`config.mk`:
```
export PLATFORM = asap7
export DESIGN_NAME = core_pc_ctrl_flat
export DESIGN_NICKNAME = d
export VERILOG_FILES = /design/src/rtl/core_pc_ctrl_pkg.sv /design/src/rtl/core_pc_ctrl_if.sv /design/src/rtl/core_pc_skid.sv /design/src/rtl/core_pc_ctrl.sv /design/src/flat_wrapper.sv
export SDC_FILE = /design/constraint.sdc
export NUM_CORES = 1
export LEC_CHECK = 0
export ABC_AREA = 1
export CAP_MARGIN = 0
export CORE_UTILIZATION = 60
export CORNER = TC
export DETAILED_ROUTE_END_ITERATION = 7
export DONT_BUFFER_PORTS = 1
export HOLD_SLACK_MARGIN = 10.0
export PLACE_DENSITY = 0.78
export SYNTH_ARGS = -nofsm -noshare
export SYNTH_HDL_FRONTEND = slang
export SYNTH_SLANG_ARGS = --single-unit
```
`constraint.sdc`:
```
# times in ps, capacitances in fF
create_clock -name clk -period 410 [get_ports clk]
set_input_delay 82 -clock clk [delete_from_list [all_inputs] [get_ports clk]]
set_output_delay 82 -clock clk [all_outputs]
set_load 3 [all_outputs]
```
`src/rtl/core_pc_ctrl_pkg.sv`:
```
// -----------------------------------------------------------------------------
// core_pc_ctrl_pkg
// Shared types and constants for the xRV32I program-counter / fetch-control
// stage.
//   - instruction address/data widths and their typedefs
//   - reset address and the hold/jump request encodings
//   - FSM state encoding for core_pc_ctrl
//   - helpers for PC stepping and word alignment
// -----------------------------------------------------------------------------
package core_pc_ctrl_pkg;

   localparam int INST_ADDR_W = 32;   // instruction address bus width
   localparam int INST_W      = 32;   // instruction word width

   typedef logic [INST_ADDR_W-1:0] inst_addr_t;
   typedef logic [INST_W-1:0]      inst_t;

   localparam inst_addr_t CPU_RST_ADDRESS = 32'h0000_0000;

   localparam logic HOLD_ENABLE  = 1'b1;
   localparam logic HOLD_NONE    = 1'b0;
   localparam logic JUMP_ENABLE  = 1'b1;
   localparam logic JUMP_DISABLE = 1'b0;

   localparam inst_addr_t INST_STEP = 32'd4;

   typedef enum logic [1:0] {
      PC_STATE_BOOT    = 2'd0,
      PC_STATE_FETCH   = 2'd1,
      PC_STATE_HOLD    = 2'd2,
      PC_STATE_DISCARD = 2'd3
   } pc_state_e;

   // Sequential PC step; wraps modulo 2^32 by construction.
   function automatic inst_addr_t pc_next(input inst_addr_t pc);
      return pc + INST_STEP;
   endfunction

   // Drop the byte offset so the address points at a whole instruction.
   function automatic inst_addr_t word_align(input inst_addr_t addr);
      return addr & ~inst_addr_t'(3);
   endfunction

endpackage

```
`src/rtl/core_pc_ctrl_if.sv`:
```
// -----------------------------------------------------------------------------
// core_pc_ctrl_if
// Instruction-fetch req/ack bus between the PC/fetch stage and instruction
// memory.
//   ifetch_req_out   fetch request         (master -> slave)
//   ifetch_addr_out  fetch address         (master -> slave)
//   ifetch_ack_in    fetch data valid      (slave  -> master)
//   ifetch_data_in   fetched instruction   (slave  -> master)
// The address is held stable by the master until the slave acknowledges.
// -----------------------------------------------------------------------------
interface core_pc_ctrl_if import core_pc_ctrl_pkg::*; ();

   logic       ifetch_req_out;
   inst_addr_t ifetch_addr_out;
   logic       ifetch_ack_in;
   inst_t      ifetch_data_in;

   modport master (
      output ifetch_req_out,
      output ifetch_addr_out,
      input  ifetch_ack_in,
      input  ifetch_data_in
   );

   modport slave (
      input  ifetch_req_out,
      input  ifetch_addr_out,
      output ifetch_ack_in,
      output ifetch_data_in
   );

endinterface

```
`src/rtl/core_pc_skid.sv`:
```
// -----------------------------------------------------------------------------
// core_pc_skid
// One-entry instruction + address buffer. Catches an instruction that
// completes while the front end is held so it can be handed on when the hold
// releases.
//   clk, rst    clock, asynchronous active-low reset
//   load        capture load_inst/load_addr, mark full
//   drain       entry consumed, mark empty
//   clear       discard the entry (wrong path), highest priority
//   full        entry valid
//   inst, addr  buffered instruction and its address
// Only the occupancy flag is reset; the payload is qualified by full.
// -----------------------------------------------------------------------------
module core_pc_skid import core_pc_ctrl_pkg::*; (
   input  logic       clk,
   input  logic       rst,
   input  logic       load,
   input  logic       drain,
   input  logic       clear,
   input  inst_t      load_inst,
   input  inst_addr_t load_addr,
   output logic       full,
   output inst_t      inst,
   output inst_addr_t addr
);

   always_ff @(posedge clk or negedge rst) begin
      if (!rst) begin
         full <= 1'b0;
      end else if (clear) begin
         full <= 1'b0;
      end else if (load) begin
         full <= 1'b1;
      end else if (drain) begin
         full <= 1'b0;
      end
   end

   always_ff @(posedge clk) begin
      if (load) begin
         inst <= load_inst;
         addr <= load_addr;
      end
   end

endmodule

```
`src/rtl/core_pc_ctrl.sv`:
```
// -----------------------------------------------------------------------------
// core_pc_ctrl
// Program counter and instruction-fetch control at the front of the xRV32I
// pipeline. Owns the PC, issues fetches over a req/ack bus, applies hold and
// jump requests from execute, presents fetched instructions to IF/ID and
// drives the IF/ID + ID/EX flush/stall controls.
//
// Parameters
//   RESET_ADDR  PC after reset
//   TRAP_ADDR   redirect target for a misaligned jump (trap build only)
// Ports
//   clk, rst           clock, asynchronous active-low reset
//   hold_flag_ex_in    hold request from execute
//   jump_flag_ex_in    jump request from execute
//   jump_addr_ex_in    jump target from execute
//   hold_flag_ext_in   hold request from bus/debug
//   ifetch             fetch bus (master side of core_pc_ctrl_if)
//   inst_valid_out     instruction valid to IF/ID
//   inst_out           instruction
//   inst_addr_out      instruction address
//   flush_out          kill IF/ID and ID/EX (combinational)
//   stall_out          freeze IF/ID and ID/EX (combinational)
//   misalign_out       one-cycle misaligned-jump pulse
//
// Build option
//   CORE_PC_CTRL_MISALIGN_TRAP_EN  defined: a jump whose target has a byte
//   offset redirects to TRAP_ADDR and pulses misalign_out. Undefined: the
//   target is word-aligned and misalign_out stays 0.
// -----------------------------------------------------------------------------
module core_pc_ctrl import core_pc_ctrl_pkg::*; #(
   parameter inst_addr_t RESET_ADDR = CPU_RST_ADDRESS,
   parameter inst_addr_t TRAP_ADDR  = 32'h0000_0100
) (
   input  logic           clk,
   input  logic           rst,
   input  logic           hold_flag_ex_in,
   input  logic           jump_flag_ex_in,
   input  inst_addr_t     jump_addr_ex_in,
   input  logic           hold_flag_ext_in,
   core_pc_ctrl_if.master ifetch,
   output logic           inst_valid_out,
   output inst_t          inst_out,
   output inst_addr_t     inst_addr_out,
   output logic           flush_out,
   output logic           stall_out,
   output logic           misalign_out
);

`ifdef CORE_PC_CTRL_MISALIGN_TRAP_EN
   localparam logic TRAP_EN = 1'b1;
`else
   localparam logic TRAP_EN = 1'b0;
`endif

   pc_state_e  state;
   inst_addr_t pc;
   logic       req_q;
   inst_addr_t addr_q;
   logic       valid_q;
   inst_t      inst_q;
   inst_addr_t inst_addr_q;
   logic       misalign_q;

   logic       hold_req;
   logic       jump_req;
   logic       fetch_done;
   logic       jump_misalign;
   inst_addr_t jump_target;

   logic       skid_load;
   logic       skid_drain;
   logic       skid_clear;
   logic       skid_full;
   inst_t      skid_inst;
   inst_addr_t skid_addr;

   assign hold_req   = (hold_flag_ex_in | hold_flag_ext_in) != HOLD_NONE;
   assign jump_req   = (jump_flag_ex_in == JUMP_ENABLE);
   assign fetch_done = req_q & ifetch.ifetch_ack_in;

   // A jump always wins over a hold, so the stall is suppressed while the
   // flush is active.
   assign flush_out = jump_req;
   assign stall_out = hold_req & (jump_flag_ex_in == JUMP_DISABLE);

   assign jump_misalign = (jump_addr_ex_in[1:0] != 2'b00);
   assign jump_target   = (TRAP_EN && jump_misalign) ? TRAP_ADDR
                                                     : word_align(jump_addr_ex_in);

   // The skid only ever catches a fetch that lands while held; a jump makes
   // whatever it holds wrong-path.
   assign skid_load  = ((state == PC_STATE_FETCH) || (state == PC_STATE_HOLD))
                       && !jump_req && hold_req && fetch_done;
   assign skid_drain = (state == PC_STATE_HOLD) && !jump_req && !hold_req
                       && skid_full;
   assign skid_clear = jump_req;

   core_pc_skid u_skid (
      .clk       (clk),
      .rst       (rst),
      .load      (skid_load),
      .drain     (skid_drain),
      .clear     (skid_clear),
      .load_inst (ifetch.ifetch_data_in),
      .load_addr (addr_q),
      .full      (skid_full),
      .inst      (skid_inst),
      .addr      (skid_addr)
   );

   always_ff @(posedge clk or negedge rst) begin
      if (!rst) begin
         state       <= PC_STATE_BOOT;
         pc          <= RESET_ADDR;
         req_q       <= 1'b0;
         addr_q      <= RESET_ADDR;
         valid_q     <= 1'b0;
         inst_q      <= '0;
         inst_addr_q <= '0;
         misalign_q  <= 1'b0;
      end else begin
         misalign_q <= 1'b0;
         if (jump_req) begin
            valid_q    <= 1'b0;
            pc         <= jump_target;
            misalign_q <= TRAP_EN & jump_misalign;
            if (state == PC_STATE_DISCARD) begin
               // Still waiting out the old fetch; only the target moves.
               if (ifetch.ifetch_ack_in) begin
                  state  <= PC_STATE_FETCH;
                  req_q  <= 1'b1;
                  addr_q <= jump_target;
               end
            end else if (req_q && !ifetch.ifetch_ack_in) begin
               // The memory still owes data for the old address; keep the
               // request and address stable and drop that data when it comes.
               state <= PC_STATE_DISCARD;
            end else begin
               // Any data acked this cycle is wrong-path and simply ignored.
               state  <= PC_STATE_FETCH;
               req_q  <= 1'b1;
               addr_q <= jump_target;
            end
         end else begin
            case (state)
               PC_STATE_BOOT: begin
                  state   <= PC_STATE_FETCH;
                  req_q   <= 1'b1;
                  addr_q  <= pc;
                  valid_q <= 1'b0;
               end

               PC_STATE_FETCH, PC_STATE_HOLD: begin
                  if (hold_req) begin
                     // No new request; an outstanding one is allowed to finish
                     // and its data parks in the skid buffer.
                     state   <= PC_STATE_HOLD;
                     valid_q <= 1'b0;
                     if (fetch_done) begin
                        req_q <= 1'b0;
                        pc    <= pc_next(pc);
                     end
                  end else if ((state == PC_STATE_HOLD) && skid_full) begin
                     state       <= PC_STATE_FETCH;
                     valid_q     <= 1'b1;
                     inst_q      <= skid_inst;
                     inst_addr_q <= skid_addr;
                     req_q       <= 1'b1;
                     addr_q      <= pc;
                  end else if (fetch_done) begin
                     state       <= PC_STATE_FETCH;
                     valid_q     <= 1'b1;
                     inst_q      <= ifetch.ifetch_data_in;
                     inst_addr_q <= addr_q;
                     pc          <= pc_next(pc);
                     req_q       <= 1'b1;
                     addr_q      <= pc_next(pc);
                  end else begin
                     state   <= PC_STATE_FETCH;
                     valid_q <= 1'b0;
                     req_q   <= 1'b1;
                     if (!req_q) begin
                        addr_q <= pc;
                     end
                  end
               end

               PC_STATE_DISCARD: begin
                  valid_q <= 1'b0;
                  if (ifetch.ifetch_ack_in) begin
                     if (hold_req) begin
                        state <= PC_STATE_HOLD;
                        req_q <= 1'b0;
                     end else begin
                        state  <= PC_STATE_FETCH;
                        req_q  <= 1'b1;
                        addr_q <= pc;
                     end
                  end
               end

               default: begin
                  state <= PC_STATE_BOOT;
                  req_q <= 1'b0;
               end
            endcase
         end
      end
   end

   assign ifetch.ifetch_req_out  = req_q;
   assign ifetch.ifetch_addr_out = addr_q;
   assign inst_valid_out         = valid_q;
   assign inst_out               = inst_q;
   assign inst_addr_out          = inst_addr_q;
   assign misalign_out           = TRAP_EN ? misalign_q : 1'b0;

endmodule

```
`src/flat_wrapper.sv`:
```
// flat-port wrapper written by rule: the top's interface ports become plain ports
module core_pc_ctrl_flat import core_pc_ctrl_pkg::*;
#(
   parameter inst_addr_t RESET_ADDR = CPU_RST_ADDRESS,
   parameter inst_addr_t TRAP_ADDR  = 32'h0000_0100
)
  (clk, rst, hold_flag_ex_in, jump_flag_ex_in, jump_addr_ex_in, hold_flag_ext_in, inst_valid_out, inst_out, inst_addr_out, flush_out, stall_out, misalign_out, ifetch_ifetch_req_out, ifetch_ifetch_addr_out, ifetch_ifetch_ack_in, ifetch_ifetch_data_in);
  core_pc_ctrl_if ifetch_i ();
  input  logic clk;
  input  logic rst;
  input  logic hold_flag_ex_in;
  input  logic jump_flag_ex_in;
  input  inst_addr_t jump_addr_ex_in;
  input  logic hold_flag_ext_in;
  output logic inst_valid_out;
  output inst_t inst_out;
  output inst_addr_t inst_addr_out;
  output logic flush_out;
  output logic stall_out;
  output logic misalign_out;
  output wire logic [$bits(ifetch_i.ifetch_req_out)-1:0] ifetch_ifetch_req_out;
  output wire logic [$bits(ifetch_i.ifetch_addr_out)-1:0] ifetch_ifetch_addr_out;
  input wire logic [$bits(ifetch_i.ifetch_ack_in)-1:0] ifetch_ifetch_ack_in;
  input wire logic [$bits(ifetch_i.ifetch_data_in)-1:0] ifetch_ifetch_data_in;
  assign ifetch_ifetch_req_out = ifetch_i.ifetch_req_out;
  assign ifetch_ifetch_addr_out = ifetch_i.ifetch_addr_out;
  assign ifetch_i.ifetch_ack_in = ifetch_ifetch_ack_in;
  assign ifetch_i.ifetch_data_in = ifetch_ifetch_data_in;
  core_pc_ctrl #(.RESET_ADDR(RESET_ADDR), .TRAP_ADDR(TRAP_ADDR)) u_core (.clk(clk), .rst(rst), .hold_flag_ex_in(hold_flag_ex_in), .jump_flag_ex_in(jump_flag_ex_in), .jump_addr_ex_in(jump_addr_ex_in), .hold_flag_ext_in(hold_flag_ext_in), .ifetch(ifetch_i), .inst_valid_out(inst_valid_out), .inst_out(inst_out), .inst_addr_out(inst_addr_out), .flush_out(flush_out), .stall_out(stall_out), .misalign_out(misalign_out));
endmodule
```
### After elaboration in Yosys (flattened, before gate mapping)

Cells that the tools add are included.

| word-level totals | value |
|---|---|
| flip-flop bits (word level) | 197 |
| input bits | 70 |
| output and inout port bits | 101 |

| operators by class | value |
|---|---|
| add/sub/neg operators | 1 |
| equal/unequal tests | 10 |
| muxes and demuxes | 44 |
| bitwise gates (word level) | 5 |
| reductions and logical operators | 22 |

Operators with widths:

| operator | count |
|---|---|
| $mux 32 | 19 |
| $pmux 32 s3 | 1 |
| $add 32x3->32 const B | 1 |
| $mux 1 | 15 |
| $mux 2 | 6 |
| $logic_and 1x1->1 | 8 |
| $ne 3x2->1 const B | 2 |
| $ne 3x3->1 const B | 2 |
| $pmux 2 s3 | 1 |
| $ne 5x5->1 const B | 1 |
| $reduce_and 5->1 | 1 |
| $eq 2x2->1 const B | 2 |
| $ne 4x4->1 const B | 1 |
| $reduce_and 4->1 | 1 |
| $reduce_bool 2->1 | 2 |
| $reduce_or 2->1 | 2 |
| $logic_not 1->1 | 3 |
| $pmux 1 s3 | 1 |
| $reduce_and 3->1 | 1 |
| $reduce_bool 3->1 | 1 |
| $and 1x1->1 | 2 |
| $eq 2x1->1 const B | 1 |
| $logic_not 2->1 | 1 |
| $ne 2x2->1 const B | 1 |
| 5 further kinds | 6 |

### Longest topological paths before layout

Gate-level depths: netlist of run 1.

| depth | value |
|---|---|
| depth in word-level cells | 7 |
| gate-level depth with buffers | 11 |
| depth with buffers taken out | 9 |

### Modules after synthesis

A second synthesis of run 1 with hierarchy kept.

| second synthesis, totals | value |
|---|---|
| cells, all modules | 1258 |
| area, all modules | 166.329 um^2 |

By module, submodules not included:

| module | times used | cells each | area each (um^2) |
|---|---|---|---|
| core_pc_ctrl | 1 | 981 | 128.071 |
| core_pc_skid | 1 | 277 | 38.258 |

### Worst setup path before layout of run 1

Ideal clock, no wire load.

| timing | value |
|---|---|
| path type | reg2reg |
| from | register u_core.pc[3] |
| to | register u_core.pc[31] |
| setup time | 28.3 ps |
| data arrival time | 276.9 ps |
| data required time | 381.7 ps |
| setup slack | 104.8 ps |
| stages on the path, launching flop included | 9 |
| path through | DFFASRHQNx1 -> NOR2x1 -> NAND2x1 -> NOR2x1 -> NAND2x1 -> NOR3x1 -> XOR2x2 -> AOI21x1 -> OAI21x1 |

| between the ends | value |
|---|---|
| word-level cells in the longest chain between the ends | 6 |

Ends and longest elaborated chain:

| what | RTL line | source |
|---|---|---|
| from (decl) | core_pc_ctrl.sv:56 | `inst_addr_t pc;` |
| from (signal assigned) | core_pc_ctrl.sv:125 | `pc <= jump_target;` |
| from (signal assigned) | core_pc_ctrl.sv:161 | `pc <= pc_next(pc);` |
| from (signal assigned) | core_pc_ctrl.sv:175 | `pc <= pc_next(pc);` |
| $add 32x3->32 (*) | core_pc_ctrl_pkg.sv:36 | `return pc + INST_STEP;` |
| $mux 32 (*) | core_pc_ctrl.sv:159, core_pc_ctrl.sv:170 |  |
| $mux 32 | core_pc_ctrl.sv:163 | `end else if ((state == PC_STATE_HOLD) && skid_full) begin` |
| $mux 32 (*) | core_pc_ctrl.sv:154 | `if (hold_req) begin` |
| $mux 32 (*) | core_pc_ctrl.sv:145 | `case (state)` |
| $mux 32 (*) | core_pc_ctrl.sv:123 | `if (jump_req) begin` |

Mark *: on every way between the ends. The rest lies on a longest branch, timed or not. The select of a mux whose other input is x is not followed.
A chain may end at the register's enable or synchronous reset.

### Worst setup path in the final report of run 1

| timing | value |
|---|---|
| from | register u_core.state[0] |
| to | register u_core.addr_q[24], in the netlist u_core.ifetch.ifetch_addr_out[24] |

| between the ends | value |
|---|---|
| word-level cells in the longest chain between the ends | 6 |

Ends and longest elaborated chain:

| what | RTL line | source |
|---|---|---|
| from (decl) | core_pc_ctrl.sv:55 | `pc_state_e state;` |
| from (signal assigned) | core_pc_ctrl.sv:113 | `state <= PC_STATE_BOOT;` |
| from (signal assigned) | core_pc_ctrl.sv:130 | `state <= PC_STATE_FETCH;` |
| from (signal assigned) | core_pc_ctrl.sv:137 | `state <= PC_STATE_DISCARD;` |
| $eq 2x2->1 | core_pc_ctrl.sv:145, core_pc_ctrl.sv:163 |  |
| $logic_and 1x1->1 | core_pc_ctrl.sv:163 |  |
| $mux 32 | core_pc_ctrl.sv:163 |  |
| $mux 32 | core_pc_ctrl.sv:154 |  |
| $pmux 32 s3 | core_pc_ctrl.sv:145 |  |
| $mux 32 | core_pc_ctrl.sv:123 |  |
| to (signal assigned) | core_pc_ctrl.sv:132 | `addr_q <= jump_target;` |
| to (signal assigned) | core_pc_ctrl.sv:149 | `addr_q <= pc;` |
| to (signal assigned) | core_pc_ctrl.sv:169 | `addr_q <= pc;` |
| to (decl) | core_pc_ctrl.sv:58 | `inst_addr_t addr_q;` |

Several ways; a longest one is shown, not always the timed one. The select of a mux whose other input is x is not followed.

==> summary.md, run 1 <==
| Metric | Value |
|---|---|
| Pint | 1.49 mW |
| Switch share | 0.398 |
| Drt pass-1 iters | 4 |
| First-iteration detailed-routing DRC count | 310 |
| RSZ-0062 raised after global routing | no |
| P_leak | ~110 nW |
| Critical Path RT | 476 ps |
| Grt ovf | 0 |
| Std cell rows | 59 |
| Compound-Gate Fraction of Synth Area | 0.269 |
| GRT Total Usage | 0.110 |
| Sequential power share | 0.436 |
| Power share of the combinational group | 0.383 |
| Worst-skew pair later-pin latency | approximately 87 ps |
| Final min period | around 350 ps |
| Hold slack | between 10 and 15 ps |
| Post-DR vias/cell | 7.12 |
| Mapped cell area | roughly 160 um^2 |
| Diode count | 0 |
| Register area share after synthesis | 0.429 |
| Crit path kind | reg -> reg |
| Routed Antenna Nets | 0 |
| Commonest non-fill, non-tap cells in the layout | 180 x NOR2x1, 156 x INVx1, 140 x AO21x1, 129 x DFFASRHQNx1, 129 x TIEHIx1 |
| Dpl ws | roughly 62 ps |
| Worst ir drop on vdd | 0.00605 V |
| CTS tree | built |
| Final cycle utilization of the critical path | 0.846 |
| Finished Core Util | 0.678 |
| Cells on worst reg2reg path | 8 |
| Total power | ~2.5 mW |
| Hold_buf cts | 35 |
| Share of cells above drive strength 1 | 0.201 |
| Via count | between 10000 and 15000 |
| Most common cell after layout, fill and taps aside | NOR2x1 |
| Pwr/cell area | around 14000 nW/um^2 |
| DR WL/cell | about 2.1 um |
| Initial Utilization | 0.612 |
| HP Start | ifetch_ifetch_data_in[24] |
| Final setup violation count | 0 |
| WL final | 3.00 mm |
| Area Overhead vs Synth | 10.8% |
| Critical Path AT | roughly 410 ps |
| Core ar. | ~260 um^2 |
| Pins over their slew limit | 0 |
| CP Max Fanout | 18 |
| CP startpoint kind | flop |
| Worst-path clk slew | 21 ps |
| Average size of a mapped cell | around 0.14 um^2 |
| Count of cell types in the netlist | 30 |
| DRC Markers | 0 |
| Max-cap violations | 0 |
| CP endpoint kind | flop |
| Fmax | 2880 MHz |
| Synthesized netlist cell count | ~1100 |
| Ys Warns | 1 |
| Reg2reg start | u_core.state[0] |
| XOR/XNOR Fraction of Synth Area | 0.0286 |
| Ys async rst share | 0.672 |
| Total setup buffers inserted after CTS | 0 |
| Final worst setup slack | 63.3 ps |
| Yosys reg bits | about 190 |
| CTS H-tree lvls | 4 |
| Setup tns final | 0 ps |
| Most used DFF post-synth | DFFASRHQNx1 |
| Adder-cell share of the synthesized area | 0 |
| Root Buffer | BUFx4 |
| HP Class | in -> reg |
| Hold Fails Final Rpt | 0 |
| Buffers on Ports | 0 |
| CP startpoint | u_core.state[0] |
| Status | completed |
| Hold depth | 3 |
| Gpl congestion | approximately 0.55 |
| DIE WIDTH | 18.2 um |
| Simple-gate share of the synthesized area | 0.189 |
| Global-route wire length before repair | 4.68 mm |
| DP HPWL | approximately 2.1 mm |
| Skew final | 7.44 ps |
| Slew @ Worst Pin | between 200 and 300 ps |
| Clock Sinks | 192 |
| Vias in the first global route | roughly 9000 |
| Clock tree buffer depth | 2 |
| Largest family of logic cells by synthesized area | compound AO/OA/AOI/OAI gates |
| Layout Nets | approximately 1400 |
| Inserted Clock Buffers | 17 |
| Relative slew slack | 0.150 |
| Die Ht | between 15 and 20 um |
| Num ports | ~170 |
| Die ar. | ~330 um^2 |
| Clock power frac | 0.182 |
| Largest net degree at the start of global routing | 130 |
| Net switching power | around 1 mW |
cell families after synthesis:
kind of cell / count (synthesis)
buffers and inverters: 240
xor gates and xnor gates: 28
other: 2
DFF: 192
and+or+nand+nor: 320
AOI/OAI and AO/OA: 367
sequential cells by signal, indices dropped and copies added, names as in the netlist:
name                           cells
u_core.u_skid.addr                31
u_core.inst_valid_out              1
u_core.ifetch.ifetch_addr_out     31
u_core.inst_addr_out              31
u_core.pc                         30
u_core.u_skid.full                 1
u_core.u_skid.inst                32
u_core.inst_out                   32
u_core.state                       2
u_core.ifetch.ifetch_req_out       1
synth_stat cells, types with 28 or more instances:
| master | n | area (um^2) |
|---|---|---|
| AOI21x1 | 39 | 4.55 |
| XOR2x2 | 28 | 4.49 |
| AOI211x1 | 63 | 11.0 |
| DFFASRHQNx1 | 129 | 48.9 |
| OAI21x1 | 44 | 5.13 |
| BUFx2 | 66 | 4.81 |
| OA21x2 | 58 | 5.92 |
| DFFHQNx1 | 63 | 18.4 |
| NAND2x1 | 55 | 4.81 |
| NOR2x1 | 180 | 15.7 |
| AO21x1 | 141 | 12.3 |
| INVx1 | 159 | 6.95 |
| AND2x2 | 48 | 4.20 |
metal layers:
| layer | routed length [um] | track usage |
|---|---|---|
| M7 | 0 | 0 |
| M6 | 0 | 0 |
| M5 | 94 | 0.0203 |
| M4 | 366 | 0.0338 |
| M3 | 1460 | 0.220 |
| M2 | 1070 | 0.265 |
power by group through the flow:
stage               logic (mW)  registers (mW)  clock network (mW)
CTS                      0.944            1.07               0.453
global placement         0.914            1.09                   0
finish                   0.944            1.07               0.448
global route             0.993            1.09               0.468
detailed placement       0.925            1.09                   0
floorplan                0.855            1.07                   0
path summary, 6_finish.rpt:
path / slack [ps] / to
worst min register to register: 62 / u_core.pc[6]
worst max register to register: 63 / u_core.ifetch.ifetch_addr_out[24]
worst min-delay path: 13 / u_core.inst_out[24]
min in group asynchronous: 17 / u_core.inst_out[28]
max in group asynchronous: 294 / u_core.ifetch.ifetch_addr_out[21]
worst max-delay path: 63 / u_core.ifetch.ifetch_addr_out[24]
layout make-up:
type	instances	area, um^2
clock buffer	18	3.44
clock inverter	14	3.62
fill	1365	82.5
inverter	162	7.25
multi-input combinational	715	76.3
sequential	192	67.3
tap	118	3.44
tie	130	5.69
timing repair buffer	79	6.84
stage by stage:
step,area [um^2],std cells
floorplan,163,1277
global placement,162,1336
detailed placement,162,1336
CTS,172,1403
global route,174,1428
finish,174,1428
worst max-delay path, cell delays in order (launching register included):
cell	delay (ps)
DFFASRHQNx1	65
INVx1	21
OR3x1	28
AND2x2	30
AND3x1	32
NOR2x2	40
INVx4	51
NOR2x1	24
AOI22x1	18
(Power assumes the default switching activity.)
==> run 2: changes to the inputs <==
==> constraint.sdc (replaced) <==
# times in ps, capacitances in fF
create_clock -name clk -period 340 [get_ports clk]
set_input_delay 68 -clock clk [delete_from_list [all_inputs] [get_ports clk]]
set_output_delay 68 -clock clk [all_outputs]
set_load 3 [all_outputs]
==> run 2 against run 1 <==
Compared with the run above:
- clock skew increased by 0.30 ps
- combinational power grew 30%
- maximum frequency grew 5.6%
- power rose by 24%
- setup slack lost 52 ps
- die area did not move
- largest cell class unchanged
- design area grew 2.7%
- sequential share of layout area decreased by 1.0 points
==> summary.md, run 2 (same netlist as run 1, synthesis figures left out) <==
| Metric | Value |
|---|---|
| WL final | 3.02 mm (+0.67%) |
| Skew final | 7.74 ps (+0.304 ps) |
| First-iteration detailed-routing DRC count | 197 (-36%) |
| Fmax | 3050 MHz (+5.6%) |
| Max-cap violations | 0 (unchanged) |
| Area Overhead vs Synth | 13.7% |
| Std cell rows | 59 (unchanged) |
| Most common cell after layout, fill and taps aside | NOR2x1 |
| Relative slew slack | 0.318 (+0.168) |
| Routed Antenna Nets | 0 (unchanged) |
| Die ar. | 330 um^2 (unchanged) |
| Crit path kind | reg -> reg |
| CP startpoint kind | flop |
| Worst-skew pair later-pin latency | 88 ps (about the same) |
| Commonest non-fill, non-tap cells in the layout | 180 x NOR2x1, 156 x INVx1, 140 x AO21x1, 129 x DFFASRHQNx1, 129 x TIEHIx1 |
| Drt pass-1 iters | 4 (unchanged) |
| Diode count | 0 (unchanged) |
| Via count | 10400 (+2.5%) |
| Final setup violation count | 0 (unchanged) |
| Pins over their slew limit | 0 (unchanged) |
| Dpl ws | 21.2 ps (-40.4 ps) |
| Hold Fails Final Rpt | 0 (unchanged) |
| Inserted Clock Buffers | 17 (unchanged) |
| Final cycle utilization of the critical path | 0.966 (+0.120) |
| Delay-heaviest family, CP | simple AND/OR/NAND/NOR gates |
| Die Ht | 18.2 um (unchanged) |
| Vias in the first global route | 9288 (+3.0%) |
| Design Area, Final | 178 um^2 (+2.7%) |
| Grt ovf | 0 (unchanged) |
| Global-route wire length before repair | 4.79 mm (+2.5%) |
| Cell mode on critical path | NOR2x1 |
| Pwr/cell area | 17200 nW/um^2 (+21%) |
| Slew @ Worst Pin | 218 ps (-53.9 ps) |
| Setup tns final | 0 ps (unchanged) |
| Clock tree buffer depth | 2 (unchanged) |
| Root Buffer | BUFx4 |
| CP Max Fanout | 32 (+14) |
| Largest net degree at the start of global routing | 130 (unchanged) |
| Num ports | 171 (unchanged) |
| RSZ-0062 raised after global routing | no |
| Wl on M2 | 1.14 mm (+6.2%) |
| CP peak stage delay | 79 ps (+13 ps) |
| M3 wire len | 1.48 mm (+0.89%) |
| Final worst setup slack | 11.6 ps (-51.6 ps) |
| Worst ir drop on vdd | 0.00831 V (+38%) |
| Worst Path Buf+Inv | 2 (unchanged) |
| Core ar. | 256 um^2 (unchanged) |
| Buffers on Ports | 0 (unchanged) |
| CTS H-tree lvls | 4 (unchanged) |
| Critical Path RT | 419 ps (-57 ps) |
| Post-DR vias/cell | 6.98 (-1.9%) |
| Final min period | 328 ps (-18.4 ps) |
| Layout Nets | 1430 (+4.6%) |
| Status | completed |
| GRT Total Usage | 0.112 (+0.00211) |
| Gpl congestion | 0.560 (+1.5%) |
| Crit path cell chain | NOR2x1, AND3x1, BUFx10, NOR2x1, AO21x1, BUFx2 |
| Hold slack | 12.5 ps (-0.975 ps) |
| Critical Path AT | 408 ps (-5 ps) |
| P_leak | 117 nW (+5.6%) |
| Crit path max-delay cell type | AND3x1 |
| Clock Sinks | 192 (unchanged) |
| Share of cells above drive strength 1 | 0.237 (+0.0367) |
| Initial Utilization | 0.612 (unchanged) |
| CTS tree | built |
| DRC Markers | 0 (unchanged) |
| Hold_buf cts | 108 (+210%) |
| DIE WIDTH | 18.2 um (unchanged) |
| Area after DPL | 164 um^2 (+0.93%) |
| HP Class | in -> async |
| WL M4 | 311 um (-15%) |
| DR WL/cell | 2.02 um (-3.6%) |
| Total setup buffers inserted after CTS | 0 (unchanged) |
| DP HPWL | 2.13 mm (+1.1%) |
| Worst-path clk slew | 22 ps (about the same) |
| CP endpoint kind | flop |
[run 2: cell types whose count changed in the layout (fill, tap and decap cells not counted), sizes merged]
cell	change
INV	+2
CKINVDC	-2
BUF	+63
[run 2: routing by layer]
metal / part of all wire / up-vias / GRT usage
M7: 0 / - / 0
M6: 0 / 0 / 0
M5: 0.030 / 2 / 0.0201
M4: 0.10 / 119 / 0.0293
M3: 0.49 / 574 / 0.226
M2: 0.38 / 5728 / 0.273
M1: - / 3989 / -
[run 2: cell type report]
type                       instances  area [um^2]
tie                              130         5.69
sequential                       192         67.3
inverter                         162         7.25
clock inverter                    14         3.13
tap                              118         3.44
clock buffer                      18         3.44
fill                            1376         77.9
multi-input combinational        715         76.3
timing repair buffer             142         11.9
[run 2: report_power, final]
group	internal [mW]	switching, mW
logic	0.510	0.720
clock network	0.245	0.297
registers	1.10	0.189
total	1.86	1.21
[run 2: path summary, 6_finish.rpt]
kind | startpoint | end | slack [ps] | cells after the start
hold reg to reg | u_core.pc[6] | u_core.pc[6] | 63 | 1
min in group clk | jump_flag_ex_in | u_core.pc[21] | 14 | 3
setup / recovery | u_core.ifetch.ifetch_req_out | u_core.u_skid.inst[2] | 12 | 6
setup reg to reg | u_core.ifetch.ifetch_req_out | u_core.u_skid.inst[2] | 12 | 6
hold / removal | rst | u_core.inst_out[28] | 13 | 2
max in group asynchronous | rst | u_core.ifetch.ifetch_addr_out[26] | 254 | 2
[run 2: metrics by stage]
| stage | power (mW) | instances | util |
|---|---|---|---|
| after detailed placement | 2.45 | 1350 | 0.639 |
| after global routing | 3.16 | 1491 | 0.696 |
| final | 3.06 | 1491 | 0.696 |
| after floorplan | 2.32 | 1277 | - |
| after CTS | 3.07 | 1490 | 0.696 |
| after global placement | 2.43 | 1350 | 0.639 |
